==> src/rtl/s_axi_read_bank_if.sv <==
// AXI4-Lite read channel bundle (AR + R) between interconnect and register-space read slave.
// The master modport belongs to the interconnect side and the slave modport to s_axi_read_bank.
interface s_axi_read_bank_if #(
    parameter int ADDR_WIDTH = 16,
    parameter int DATA_WIDTH = 32
);
    logic [ADDR_WIDTH-1:0] S_AXI_ARADDR;
    logic                  S_AXI_ARVALID;
    logic                  S_AXI_ARREADY;
    logic [DATA_WIDTH-1:0] S_AXI_RDATA;
    logic [1:0]            S_AXI_RRESP;
    logic                  S_AXI_RVALID;
    logic                  S_AXI_RREADY;

    modport master (
        output S_AXI_ARADDR, S_AXI_ARVALID, S_AXI_RREADY,
        input  S_AXI_ARREADY, S_AXI_RDATA, S_AXI_RRESP, S_AXI_RVALID
    );

    modport slave (
        input  S_AXI_ARADDR, S_AXI_ARVALID, S_AXI_RREADY,
        output S_AXI_ARREADY, S_AXI_RDATA, S_AXI_RRESP, S_AXI_RVALID
    );
endinterface

==> src/rtl/s_axi_read_bank.sv <==
// AXI4-Lite read slave decoding bank0 (control/status) and bank1 (per-slot descriptors).
// Optional bank1 wait timeout is compiled in with `define S_AXI_READ_TIMEOUT_EN.
module s_axi_read_bank #(
    parameter int ADDR_WIDTH        = 16,
    parameter int DATA_WIDTH        = 32,
    parameter int BANK0_NUM_REGS    = 6,
    parameter int BANK1_INDEX_WIDTH = 2,
    parameter int BANK1_NUM_FIELDS  = 6,
    parameter int TIMEOUT_CYCLES    = 64,
    parameter int ERRCNT_WIDTH      = 16
) (
    input  logic                         clk,
    input  logic                         reset,
    s_axi_read_bank_if.slave             s_axi,
    output logic [7:0]                   bank0_rd_sel,
    input  logic [DATA_WIDTH-1:0]        bank0_rd_data,
    output logic                         bank1_req,
    output logic [BANK1_INDEX_WIDTH-1:0] bank1_index,
    output logic [3:0]                   bank1_field,
    input  logic [DATA_WIDTH-1:0]        bank1_rdata,
    input  logic                         bank1_ready,
    output logic [ERRCNT_WIDTH-1:0]      rd_err_cnt
);

    typedef enum logic [1:0] {IDLE, DECODE, WAIT_B1, RESP} state_e;
    typedef enum logic [1:0] {
        RESP_OKAY   = 2'b00,
        RESP_SLVERR = 2'b10,
        RESP_DECERR = 2'b11
    } resp_e;

    localparam int              IDX_MSB        = BANK1_INDEX_WIDTH + 5;
    localparam logic [7:0]      B0_LIMIT       = 8'(BANK0_NUM_REGS);
    localparam logic [4:0]      B1_FIELD_LIMIT = 5'(BANK1_NUM_FIELDS);

    state_e                  state_q, state_d;
    logic [15:2]             addr_q, addr_d;
    logic [DATA_WIDTH-1:0]   rdata_q, rdata_d;
    resp_e                   rresp_q, rresp_d;
    logic                    arready_q, arready_d;
    logic [ERRCNT_WIDTH-1:0] err_cnt_q, err_cnt_d;
    logic                    b1_oob;
    logic                    tmo_expired;

    // Address byte lanes carry no information for word-aligned register reads.
    wire unused_araddr = ^s_axi.S_AXI_ARADDR;

    assign b1_oob = (|addr_q[13:IDX_MSB+1]) || ({1'b0, addr_q[5:2]} >= B1_FIELD_LIMIT);

`ifdef S_AXI_READ_TIMEOUT_EN
    localparam int TMO_W = $clog2(TIMEOUT_CYCLES + 1);

    logic [TMO_W-1:0] tmo_q, tmo_d;

    assign tmo_expired = (tmo_q == TMO_W'(TIMEOUT_CYCLES - 1));

    always_comb begin
        tmo_d = tmo_q;
        if (state_q == DECODE) begin
            tmo_d = '0;
        end else if (state_q == WAIT_B1 && !tmo_expired) begin
            tmo_d = tmo_q + 1'b1;
        end
    end

    always_ff @(posedge clk or negedge reset) begin
        if (!reset) tmo_q <= '0;
        else        tmo_q <= tmo_d;
    end
`else
    localparam int UNUSED_TIMEOUT_CYCLES = TIMEOUT_CYCLES;

    assign tmo_expired = 1'b0;
`endif

    // NOTE: every _d gets its hold value first, so no path through this block infers a latch.
    always_comb begin
        state_d   = state_q;
        addr_d    = addr_q;
        rdata_d   = rdata_q;
        rresp_d   = rresp_q;
        err_cnt_d = err_cnt_q;

        unique case (state_q)
            IDLE: begin
                if (s_axi.S_AXI_ARVALID && arready_q) begin
                    addr_d  = s_axi.S_AXI_ARADDR[15:2];
                    state_d = DECODE;
                end
            end
            DECODE: begin
                state_d = RESP;
                rdata_d = '0;
                rresp_d = RESP_OKAY;
                unique case (addr_q[15:14])
                    2'b00: begin
                        if (addr_q[13:6] < B0_LIMIT) rdata_d = bank0_rd_data;
                        else                          rresp_d = RESP_SLVERR;
                    end
                    2'b01: begin
                        if (b1_oob) rresp_d = RESP_SLVERR;
                        else        state_d = WAIT_B1;
                    end
                    default: rresp_d = RESP_DECERR;
                endcase
            end
            WAIT_B1: begin
                if (bank1_ready) begin
                    rdata_d = bank1_rdata;
                    rresp_d = RESP_OKAY;
                    state_d = RESP;
                end else if (tmo_expired) begin
                    rdata_d = '0;
                    rresp_d = RESP_SLVERR;
                    state_d = RESP;
                end
            end
            RESP: begin
                if (s_axi.S_AXI_RREADY) state_d = IDLE;
            end
            default: state_d = IDLE;
        endcase

        if (state_q != RESP && state_d == RESP && rresp_d != RESP_OKAY && err_cnt_q != '1) begin
            err_cnt_d = err_cnt_q + 1'b1;
        end

        // Registered ready keeps ARREADY low during reset and free of any ARVALID path.
        arready_d = (state_d == IDLE);
    end

    // NOTE: sequential state uses non-blocking assignments so all flops update from pre-edge values.
    always_ff @(posedge clk or negedge reset) begin
        if (!reset) begin
            state_q   <= IDLE;
            addr_q    <= '0;
            rdata_q   <= '0;
            rresp_q   <= RESP_OKAY;
            arready_q <= 1'b0;
            err_cnt_q <= '0;
        end else begin
            state_q   <= state_d;
            addr_q    <= addr_d;
            rdata_q   <= rdata_d;
            rresp_q   <= rresp_d;
            arready_q <= arready_d;
            err_cnt_q <= err_cnt_d;
        end
    end

    assign s_axi.S_AXI_ARREADY = arready_q;
    assign s_axi.S_AXI_RVALID  = (state_q == RESP);
    assign s_axi.S_AXI_RDATA   = rdata_q;
    assign s_axi.S_AXI_RRESP   = rresp_q;

    assign bank0_rd_sel = addr_q[13:6];
    assign bank1_index  = addr_q[IDX_MSB:6];
    assign bank1_field  = addr_q[5:2];
    assign bank1_req    = (state_q == WAIT_B1);
    assign rd_err_cnt   = err_cnt_q;

endmodule

==> src/flat_wrapper.sv <==
// flat-port wrapper written by rule: the top's interface ports become plain ports
module s_axi_read_bank_flat 
#(
    parameter int ADDR_WIDTH        = 16,
    parameter int DATA_WIDTH        = 32,
    parameter int BANK0_NUM_REGS    = 6,
    parameter int BANK1_INDEX_WIDTH = 2,
    parameter int BANK1_NUM_FIELDS  = 6,
    parameter int TIMEOUT_CYCLES    = 64,
    parameter int ERRCNT_WIDTH      = 16
)
  (clk, reset, bank0_rd_sel, bank0_rd_data, bank1_req, bank1_index, bank1_field, bank1_rdata, bank1_ready, rd_err_cnt, s_axi_S_AXI_ARADDR, s_axi_S_AXI_ARVALID, s_axi_S_AXI_RREADY, s_axi_S_AXI_ARREADY, s_axi_S_AXI_RDATA, s_axi_S_AXI_RRESP, s_axi_S_AXI_RVALID);
  s_axi_read_bank_if #(.ADDR_WIDTH(ADDR_WIDTH), .DATA_WIDTH(DATA_WIDTH)) s_axi_i ();
  input  logic clk;
  input  logic reset;
  output logic [7:0] bank0_rd_sel;
  input  logic [DATA_WIDTH-1:0] bank0_rd_data;
  output logic bank1_req;
  output logic [BANK1_INDEX_WIDTH-1:0] bank1_index;
  output logic [3:0] bank1_field;
  input  logic [DATA_WIDTH-1:0] bank1_rdata;
  input  logic bank1_ready;
  output logic [ERRCNT_WIDTH-1:0] rd_err_cnt;
  input wire logic [$bits(s_axi_i.S_AXI_ARADDR)-1:0] s_axi_S_AXI_ARADDR;
  input wire logic [$bits(s_axi_i.S_AXI_ARVALID)-1:0] s_axi_S_AXI_ARVALID;
  input wire logic [$bits(s_axi_i.S_AXI_RREADY)-1:0] s_axi_S_AXI_RREADY;
  output wire logic [$bits(s_axi_i.S_AXI_ARREADY)-1:0] s_axi_S_AXI_ARREADY;
  output wire logic [$bits(s_axi_i.S_AXI_RDATA)-1:0] s_axi_S_AXI_RDATA;
  output wire logic [$bits(s_axi_i.S_AXI_RRESP)-1:0] s_axi_S_AXI_RRESP;
  output wire logic [$bits(s_axi_i.S_AXI_RVALID)-1:0] s_axi_S_AXI_RVALID;
  assign s_axi_i.S_AXI_ARADDR = s_axi_S_AXI_ARADDR;
  assign s_axi_i.S_AXI_ARVALID = s_axi_S_AXI_ARVALID;
  assign s_axi_i.S_AXI_RREADY = s_axi_S_AXI_RREADY;
  assign s_axi_S_AXI_ARREADY = s_axi_i.S_AXI_ARREADY;
  assign s_axi_S_AXI_RDATA = s_axi_i.S_AXI_RDATA;
  assign s_axi_S_AXI_RRESP = s_axi_i.S_AXI_RRESP;
  assign s_axi_S_AXI_RVALID = s_axi_i.S_AXI_RVALID;
  s_axi_read_bank #(.ADDR_WIDTH(ADDR_WIDTH), .DATA_WIDTH(DATA_WIDTH), .BANK0_NUM_REGS(BANK0_NUM_REGS), .BANK1_INDEX_WIDTH(BANK1_INDEX_WIDTH), .BANK1_NUM_FIELDS(BANK1_NUM_FIELDS), .TIMEOUT_CYCLES(TIMEOUT_CYCLES), .ERRCNT_WIDTH(ERRCNT_WIDTH)) u_core (.clk(clk), .reset(reset), .s_axi(s_axi_i), .bank0_rd_sel(bank0_rd_sel), .bank0_rd_data(bank0_rd_data), .bank1_req(bank1_req), .bank1_index(bank1_index), .bank1_field(bank1_field), .bank1_rdata(bank1_rdata), .bank1_ready(bank1_ready), .rd_err_cnt(rd_err_cnt));
endmodule
==> config.mk <==
export PLATFORM = ihp-sg13g2
export DESIGN_NAME = s_axi_read_bank_flat
export DESIGN_NICKNAME = d
export VERILOG_FILES = /design/src/rtl/s_axi_read_bank_if.sv /design/src/rtl/s_axi_read_bank.sv /design/src/flat_wrapper.sv
export SDC_FILE = /design/constraint.sdc
export NUM_CORES = 1
export LEC_CHECK = 0
export ABC_AREA = 1
export BUFFER_PORTS_ARGS = -buffer_cell sg13g2_buf_2
export CAP_MARGIN = 20
export CORE_ASPECT_RATIO = 1.1
export CORE_MARGIN = 24
export CORE_UTILIZATION = 49
export CTS_CLUSTER_DIAMETER = 80
export DETAILED_ROUTE_END_ITERATION = 10
export PLACE_DENSITY = 0.81
export SLEW_MARGIN = 20
export SYNTH_ARGS = -nofsm -noshare
export SYNTH_HDL_FRONTEND = slang
export SYNTH_SLANG_ARGS = --single-unit
==> constraint.sdc <==
create_clock -name clk -period 1.6 [get_ports clk]
set_input_delay 0.16 -clock clk [delete_from_list [all_inputs] [get_ports clk]]
set_output_delay 0.16 -clock clk [all_outputs]
set_load 0.03 [all_outputs]
==> summary.txt, run 1 <==
worst skew pair latency: 0.34 ns
Routed WL: 17100 µm
Slew Viols, Final: 0
GRT Util Overall: 9.06%
peak supply drop: 15100 µV
number of global-route vias before repair: 3365
GR Metal3 Demand/Resource: 12.6%
Metal2 usage: 25.0%
Worst Setup SP: u_core.rd_err_cnt[1]
via count: 3565
Required @ worst endpoint: 1.82 ns
I/O pins: 152
net switching power: 2.48 mW
max-fanout violation count: 1
DIE AREA: 25200 µm²
initial antenna violation count: 0
library cells used by synthesis: 25
CP Capture Type: flip-flop
largest net degree at the start of global routing: 17
Sw Share: 32.9%
DR DRC count: 0
Post-Syn Instances: 373
P per Cell Area: 875 nW/µm²
Synth Register Bits: 67
depth of the CTS H-tree: 4
die width: 154 µm
Crit path top cell by count: nor3_2
worst setup path category: reg2reg
hold slack: 0.0143 ns
Ant. Diodes: 0
CP startpoint kind: flip-flop
Min-Delay Path Class: in2reg
syn nets: 458
critical path peak fanout: 7
CTS clk-pin slew, worst paths: 0.03 ns
placer's final routability congestion estimate: 0.573
total core area: 12000 µm²
max-cap viol count: 0
Hold Path Origin: bank0_rd_data[9]
nets: 689
clock share of power: 16.7%
leakage power figure: 278 nW
Min Clock Period, post-route: 1.56 ns
RSZ-0062 raised after global routing: true
Root Buffer: buf_4
number of vias per cell: 5.80
max incr delay on CP: 0.20 ns
share of post-route cells with drive strength above 1: 31.7%
Overflow after GRT: 0
Max-slew headroom: 77.9%
# Taps: 0
Worst R2R Start: u_core.rd_err_cnt[1]
layout filler cell count: 552
cell area after synthesis: 6010 µm²
Most Crowded Layer GR: Metal2
Peak Freq: 641 MHz
worst path cell trace: nand2_2, nor3_2, nand4_1, nor3_2, nand4_1, nor3_2, nand3_1, buf_4, buf_4, nand2_2, nand2_1, nand2_1
DP HPWL: 12900 µm
Worst-Margin Slew: 0.555 ns
Seq pwr share: 47.1%
Comb power frac: 36.2%
Setup TNS Final: 0 ns
fin crit share: 97.5%
number of nets with antenna violations after routing: 0
grt Metal4 use: 0.332%
post-synthesis sequential area ratio: 54.6%
CTS tree: built
TritonRoute pass-1 iters: 4
std cell rows: 30
Clock Skew: 0.00321 ns
Port Buffers: 149
violated checks: fanout limit
Num CTS Buffers: 17
Crit path arrival time: 1.78 ns
Routed WL per cell: 27.9 µm
Final Hold Fails: 0
Setup violations, final: 0
synth warn: 1
status: complete, but fails checks
clock buffer depth: 2
Initial Util: 50.2%
syn avg cell area: 16.1 µm²
internal power: 5.06 mW
Crit-path slowest cell: dfrbpq_2
# clock sinks: 67
Layout area overhead: 43.3%
Die Span Y: 164 µm
first-pass GRT wire length: 24600 µm
drt first-iter violations: 243
==> what timing repair did <==
| action | CTS | global route |
|---|---|---|
| resized for setup | 0 | 7 |
| endpoints found under the setup margin | 0 | 15 |
| setup buffers | 0 | 11 |
| endpoints found under the hold margin | 27 | 11 |
| hold buffers | 27 | 11 |
==> worst paths after layout <==
path	to	slack [ns]	cells after the start
max	u_core.rd_err_cnt[10]	0.04	12
min	u_core.s_axi.S_AXI_RDATA[9]	0.01	3
max reg2reg	u_core.rd_err_cnt[10]	0.04	12
min reg2reg	u_core.s_axi.S_AXI_RRESP[0]	0.29	2
max in group asynchronous	u_core.s_axi.S_AXI_RDATA[15]	1.01	3
min in group asynchronous	u_core.addr_q[9]	0.07	1
==> cell usage in the layout, fill, tap and decap left out, types with 4 or more instances in the layout <==
| master | netlist | layout |
|---|---|---|
| buf_2 | 1 | 154 |
| inv_1 | 55 | 67 |
| dfrbpq_1 | 67 | 63 |
| nand3_1 | 50 | 50 |
| buf_1 | 31 | 50 |
| dlygate4sd3_1 | 0 | 38 |
| nand2_1 | 37 | 37 |
| o21ai_1 | 35 | 35 |
| a22oi_1 | 32 | 32 |
| buf_8 | 1 | 16 |
| nor2_1 | 15 | 15 |
| mux2_1 | 12 | 12 |
| nand2_2 | 11 | 11 |
| buf_4 | 1 | 6 |
| dfrbpq_2 | 0 | 4 |
==> cell type report <==
cell class	instances	area (µm²)	share of cell area, %
Clock buffer	17	392	4.55
Clock inverter	13	70.8	0.821
Inverter	55	301	3.49
Multi-Input combinational cell	216	2120	24.5
Sequential cell	67	3290	38.2
Timing Repair Buffer	247	2450	28.5
==> state kept, by name, indices dropped and copies added, names as in the netlist <==
signal,cells
u_core.addr_q,14
u_core.rd_err_cnt,16
u_core.s_axi.S_AXI_ARREADY,1
u_core.s_axi.S_AXI_RDATA,32
u_core.s_axi.S_AXI_RRESP,2
u_core.state_q,2
==> power by group through the flow <==
stage	combinational [mW]	sequential (mW)	clock (mW)
2_1_floorplan	1.22	3.96	0
3_5_place_dp	2.62	3.57	0
4_1_cts	2.66	3.56	1.28
3_3_place_gp	2.54	3.55	0
5_1_grt	2.96	3.61	1.36
6_report	2.73	3.56	1.26
==> metrics by stage <==
step | instance area (µm²) | utilization (%) | cells | power (mW) | worst slack [ns]
2_1_floorplan | 6020 | - | 373 | 5.17 | 0.00360
4_1_cts | 8350 | 69.7 | 594 | 7.49 | 0.0576
5_1_grt | 8620 | 72.0 | 615 | 7.93 | -0.0823
3_5_place_dp | 7450 | 62.2 | 537 | 6.19 | 0.0739
3_3_place_gp | 7450 | 62.2 | 537 | 6.09 | 0.140
6_report | 8620 | 72.0 | 615 | 7.54 | 0.0400
==> synthesized netlist by cell type <==
cell	instances	share of area [%]
nand3b_1	2	0.42
buf_8	1	0.39
a22oi_1	32	5.8
nor3_2	3	0.81
o21ai_1	35	5.3
nor3_1	3	0.45
mux2_1	12	3.6
nand4_1	3	0.54
nor4_1	2	0.36
nand2_2	11	2.0
nor2b_1	1	0.15
nor2_1	15	1.8
buf_16	1	0.75
dfrbpq_1	67	55
inv_1	55	5.0
buf_4	1	0.24
buf_1	31	3.7
xor2_1	3	0.72
xnor2_1	1	0.24
nand2_1	37	4.5
nand2b_1	2	0.30
a21o_1	1	0.21
buf_2	1	0.15
a21oi_1	3	0.45
nand3_1	50	7.5
==> metal layers <==
metal,share of wire [%],wire length (µm)
Metal2,53,9120
Metal3,40,6940
Metal4,6.2,1070
Metal5,0.12,20
==> logic make-up after synthesis <==
| logic type | count (synthesis) | synth area share (%) |
|---|---|---|
| AND/OR/NAND/NOR | 129 | 18.9 |
| buffers and inverters | 90 | 10.3 |
| AO/OA/AOI/OAI | 71 | 11.7 |
| flip-flops | 67 | 54.6 |
| multiplexers | 12 | 3.62 |
| XOR/XNOR | 4 | 0.966 |
==> critical path, delay by kind of cell (launching register included) <==
kind / cells / cell delay [ns]
buf+inv: 2 / 0.21
flops: 1 / 0.20
simple gates: 10 / 1.04
No activity file was read; power rests on OpenSTA's default activity.
==> inputs of run 2 (changes only) <==
CORE_UTILIZATION = 40   (was 49)
PLACE_DENSITY = 0.68   (was 0.81)
==> summary.txt, run 2 (synthesis results as in run 1) <==
RSZ-0062 raised after global routing: false
Crit-path slowest cell: dfrbpq_2
Crit path arrival time: 1.71 ns
# Taps: 0
Setup TNS Final: 0 ns
initial antenna violation count: 0
Metal3 routed WL: 7030 µm
Die Span Y: 177 µm
hold slack: 0.0173 ns
worst setup path category: reg2reg
Initial Util: 41.3%
depth of the CTS H-tree: 4
kind of cell adding the most delay to the critical path: simple AND/OR/NAND/NOR gates
Worst Hold Depth: 3
Crit path top cell by count: nor3_2
PnR worst setup slack: 0.103 ns
Ant. Diodes: 0
share of post-route cells with drive strength above 1: 31.2%
violated checks: fanout limit
worst skew pair latency: 0.33 ns
first-pass GRT wire length: 23700 µm
Num CTS Buffers: 17
Setup violations, final: 0
status: complete, but fails checks
leakage power figure: 432 nW
Layout area overhead: 43.3%
GRT Util Overall: 7.48%
number of global-route vias before repair: 3396
max incr delay on CP: 0.21 ns
# clock sinks: 67
# Post-CTS Setup Buffers: 0
number of nets with antenna violations after routing: 0
CTS tree: built
Endpoint, Worst Hold: u_core.s_axi.S_AXI_RDATA[0]
worst path cell trace: nand2_2, nor3_2, nand4_1, nor3_2, nand4_1, nor3_2, nand3_1, buf_4, buf_1, nand3_1, nand2_1
Worst R2R End: u_core.rd_err_cnt[0]
Max-slew headroom: 82.4%
nets: 684
DR DRC count: 0
max-fanout violation count: 1
Peak Freq: 668 MHz
Metal4 routed WL: 312 µm
max-cap viol count: 0
number of vias per cell: 5.31
fin crit share: 93.6%
worst path buffer plus inverter count: 2
Min Clock Period, post-route: 1.50 ns
Routed WL per cell: 26.5 µm
P per Cell Area: 867 nW/µm²
TritonRoute pass-1 iters: 4
DIE AREA: 29100 µm²
layout filler cell count: 778
Core Util, Final: 59.2%
Port Buffers: 149
placer's final routability congestion estimate: 0.582
Worst R2R Start: u_core.rd_err_cnt[0]
register area: 3290 µm²
peak supply drop: 11400 µV
Hold Path Origin: bank0_rd_data[0]
I/O pins: 152
CTS clk-pin slew, worst paths: 0.03 ns
R2R depth: 11
Slew Viols, Final: 0
DP HPWL: 12800 µm
Worst-Margin Slew: 0.443 ns
commonest non-fill, non-tap cells in the layout: buf_2, inv_1, dfrbpq_1
Root Buffer: buf_4
Final Hold Fails: 0
max reg flops: 32
Overflow after GRT: 0
CP startpoint kind: flip-flop
Stages on worst setup path: 11
largest net degree at the start of global routing: 17
std cell rows: 33
critical path peak fanout: 8
flop2flop setup slack: 0.10 ns
routed length on Metal2: 8890 µm
Multi-input gate area: 2120 µm²
Min-Delay Path Class: in2reg
Required @ worst endpoint: 1.81 ns
worst slack, placed: 0.113 ns
total core area: 14500 µm²
clock buffer depth: 2
CP Capture Type: flip-flop
via count: 3247
Clock Skew: 0.00607 ns
Routed WL: 16200 µm
leading cell type in the layout, fill and taps excluded: buf_2
die width: 165 µm
drt first-iter violations: 152
==> run 2: final cells by class <==
class	instances	area share, %
clock buffer	19	4.72
clock inverter	13	0.821
inverter	55	3.47
multi-input combinational	216	24.5
sequential	67	38.1
timing repair buffer	242	28.3
==> run 2: repair_timing <==
action	CTS	global route
hold endpoints to repair	29	13
endpoints found under the setup margin	0	1
hold buffers	29	13
gates resized for setup	0	1
==> run 2: worst max path at each step <==
stage | startpoint | to | slack (ns)
floorplan | u_core.rd_err_cnt[3] | u_core.rd_err_cnt[11] | 0.004
global placement | u_core.rd_err_cnt[1] | u_core.rd_err_cnt[0] | 0.15
detailed placement | u_core.rd_err_cnt[0] | u_core.rd_err_cnt[0] | 0.11
CTS | u_core.rd_err_cnt[0] | u_core.rd_err_cnt[0] | 0.10
global route | u_core.rd_err_cnt[0] | u_core.rd_err_cnt[0] | 0.005
finish | u_core.rd_err_cnt[0] | u_core.rd_err_cnt[0] | 0.10
==> run 2: metal layers <==
metal | up-vias | part of all wire (%) | GRT usage, %
Metal5 | - | 0 | 0
Metal2 | 1422 | 55 | 19.2
Metal3 | 74 | 43 | 11.5
Metal1 | 1751 | - | -
Metal4 | 0 | 1.9 | 0
==> run 2: through the flow <==
step	total power [mW]	area, µm²	std cells
final	7.47	8620	612
after global routing	7.88	8620	612
after detailed placement	6.18	7450	538
after floorplan	5.17	6020	373
after global placement	6.10	7450	538
after CTS	7.51	8400	599
==> run 2: report_power, final <==
part / internal [mW] / switching, mW
registers: 3.27 / 0.274
clock network: 0.791 / 0.486
logic: 0.979 / 1.66
total: 5.04 / 2.42
==> run 2: worst reg2reg max path: stages (launching register included) <==
cell	delay (ns)
dfrbpq_2	0.21
nand2_2	0.08
nor3_2	0.10
nand4_1	0.18
nor3_2	0.11
nand4_1	0.15
nor3_2	0.12
nand3_1	0.09
buf_4	0.12
buf_1	0.11
nand3_1	0.05
nand2_1	0.05
==> inputs of run 3 (changes only) <==
CTS_BUF_LIST = sg13g2_buf_8   (was default)
PLACE_DENSITY = 0.71   (was 0.68)
clock period = 1.2 ns   (was 1.6 ns; I/O delays follow)
==> summary.txt, run 3 (synthesis results as in run 1) <==
status: complete, but fails checks
violated checks: fanout limit, setup timing
largest net degree at the start of global routing: 17
peak supply drop: 12300 µV
share of post-route cells with drive strength above 1: 36.5%
CTS clk-pin slew, worst paths: 0.03 ns
Metal3 routed WL: 7170 µm
DR DRC count: 0
GRT Util Overall: 7.43%
Routed WL: 16100 µm
leakage power figure: 439 nW
Overflow after GRT: 0
depth of the CTS H-tree: 4
leading cell type in the layout, fill and taps excluded: buf_2
worst path cell trace: nand2_2, nor3_2, nand4_1, nor3_2, nand4_1, nor3_2, nand3_1, buf_4, nand2_2, nand2_1, nand2_1
total core area: 14500 µm²
Required @ worst endpoint: 1.30 ns
Setup violations, final: 16
Peak Freq: 707 MHz
Min-Delay Path Class: in2reg
Crit path arrival time: 1.52 ns
first-pass GRT wire length: 23800 µm
Die Span Y: 177 µm
Worst Hold Depth: 3
max reg flops: 32
worst setup path category: reg2reg
Slew Viols, Final: 0
die width: 165 µm
Root Buffer: buf_8
Routed WL per cell: 26.9 µm
R2R depth: 11
number of nets with antenna violations after routing: 0
std cell rows: 33
number of global-route vias before repair: 3453
critical path peak fanout: 8
P per Cell Area: 1210 nW/µm²
CP startpoint kind: flip-flop
via count: 3239
I/O pins: 152
Port Buffers: 149
Final Hold Fails: 0
Layout area overhead: 40.1%
placer's final routability congestion estimate: 0.580
Crit-path slowest cell: dfrbpq_2
commonest non-fill, non-tap cells in the layout: buf_2, inv_1, dfrbpq_1
Ant. Diodes: 0
hold bufs inserted after CTS: 0
TritonRoute pass-1 iters: 4
CTS tree: built
max-cap viol count: 0
Clock Skew: 0.00453 ns
RSZ-0062 raised after global routing: true
max incr delay on CP: 0.19 ns
DIE AREA: 29100 µm²
PnR worst setup slack: -0.215 ns
initial antenna violation count: 0
number of vias per cell: 5.40
Max-slew headroom: 86.6%
Num CTS Buffers: 17
drt first-iter violations: 177
Worst-Margin Slew: 0.337 ns
# clock sinks: 67
worst skew pair latency: 0.22 ns
Initial Util: 41.3%
DP HPWL: 13100 µm
Min Clock Period, post-route: 1.42 ns
Metal4 routed WL: 345 µm
Setup TNS Final: -3.10 ns
nets: 674
total power: 10.2 mW
routed length on Metal2: 8610 µm
clock buffer depth: 2
max-fanout violation count: 1
fin crit share: 118%
CP Capture Type: flip-flop
Crit path top cell by count: nor3_2
# Taps: 0
==> run 3: cell count changes in the layout (fill, tap and decap cells not counted), moves of 5 or more <==
cell,change
buf_2,+5
dlygate4sd3_1,-42
buf_1,+13
buf_8,+12
==> run 3: final timing paths <==
path / endpoint / start / slack, ns
max reg2reg: u_core.rd_err_cnt[13] / u_core.rd_err_cnt[1] / -0.22
max: u_core.rd_err_cnt[13] / u_core.rd_err_cnt[1] / -0.22
min in group asynchronous: u_core.s_axi.S_AXI_ARREADY / reset / 0.15
min: u_core.s_axi.S_AXI_RDATA[22] / bank0_rd_data[22] / 0.07
min reg2reg: u_core.s_axi.S_AXI_RDATA[9] / u_core.s_axi.S_AXI_RDATA[9] / 0.29
max in group asynchronous: u_core.s_axi.S_AXI_RDATA[27] / reset / 0.67
==> run 3: critical path, delay by kind of cell (launching register included) <==
| family | cells | cell delay (ns) |
|---|---|---|
| AND/OR/NAND/NOR | 10 | 1.00 |
| flip-flops | 1 | 0.19 |
| buffers and inverters | 1 | 0.12 |
==> run 3: metrics by stage <==
step	worst slack [ns]	std cells	cell area, µm²	hold WS (ns)	util, %
4_1_cts	-0.183	595	8210	0.0554	56.4
3_5_place_dp	-0.196	561	7670	0.287	52.7
2_1_floorplan	-0.368	373	6020	0.217	-
5_1_grt	-0.350	600	8420	0.0543	57.9
3_3_place_gp	-0.135	561	7670	0.286	52.7
6_report	-0.215	600	8420	0.0699	57.9
==> run 3: final cells by class <==
| class | count | area [µm²] |
|---|---|---|
| flip-flops and latches | 67 | 3290 |
| clock inverters | 13 | 70.8 |
| repair buffers | 232 | 2210 |
| inverters | 55 | 307 |
| clock buffers | 17 | 401 |
| fillers | 818 | 6130 |
| multi-input cells | 216 | 2140 |
==> run 3: report_power, final <==
part	internal [mW]	switching, mW
clock	1.06	0.652
combinational	1.43	2.32
sequential	4.37	0.329
total	6.86	3.30
==> run 3: repair_timing <==
action	in CTS	in global routing
endpoints found under the setup margin	25	47
resized for setup	7	29
pin swaps	5	16
setup buffers	5	5
==> run 3: metal layers <==
layer | vias up | part of all wire, % | GRT usage, %
Metal4 | 0 | 2.1 | 0
Metal2 | 1437 | 53 | 18.3
Metal1 | 1735 | - | -
Metal3 | 67 | 44 | 12.0
Metal5 | - | 0 | 0
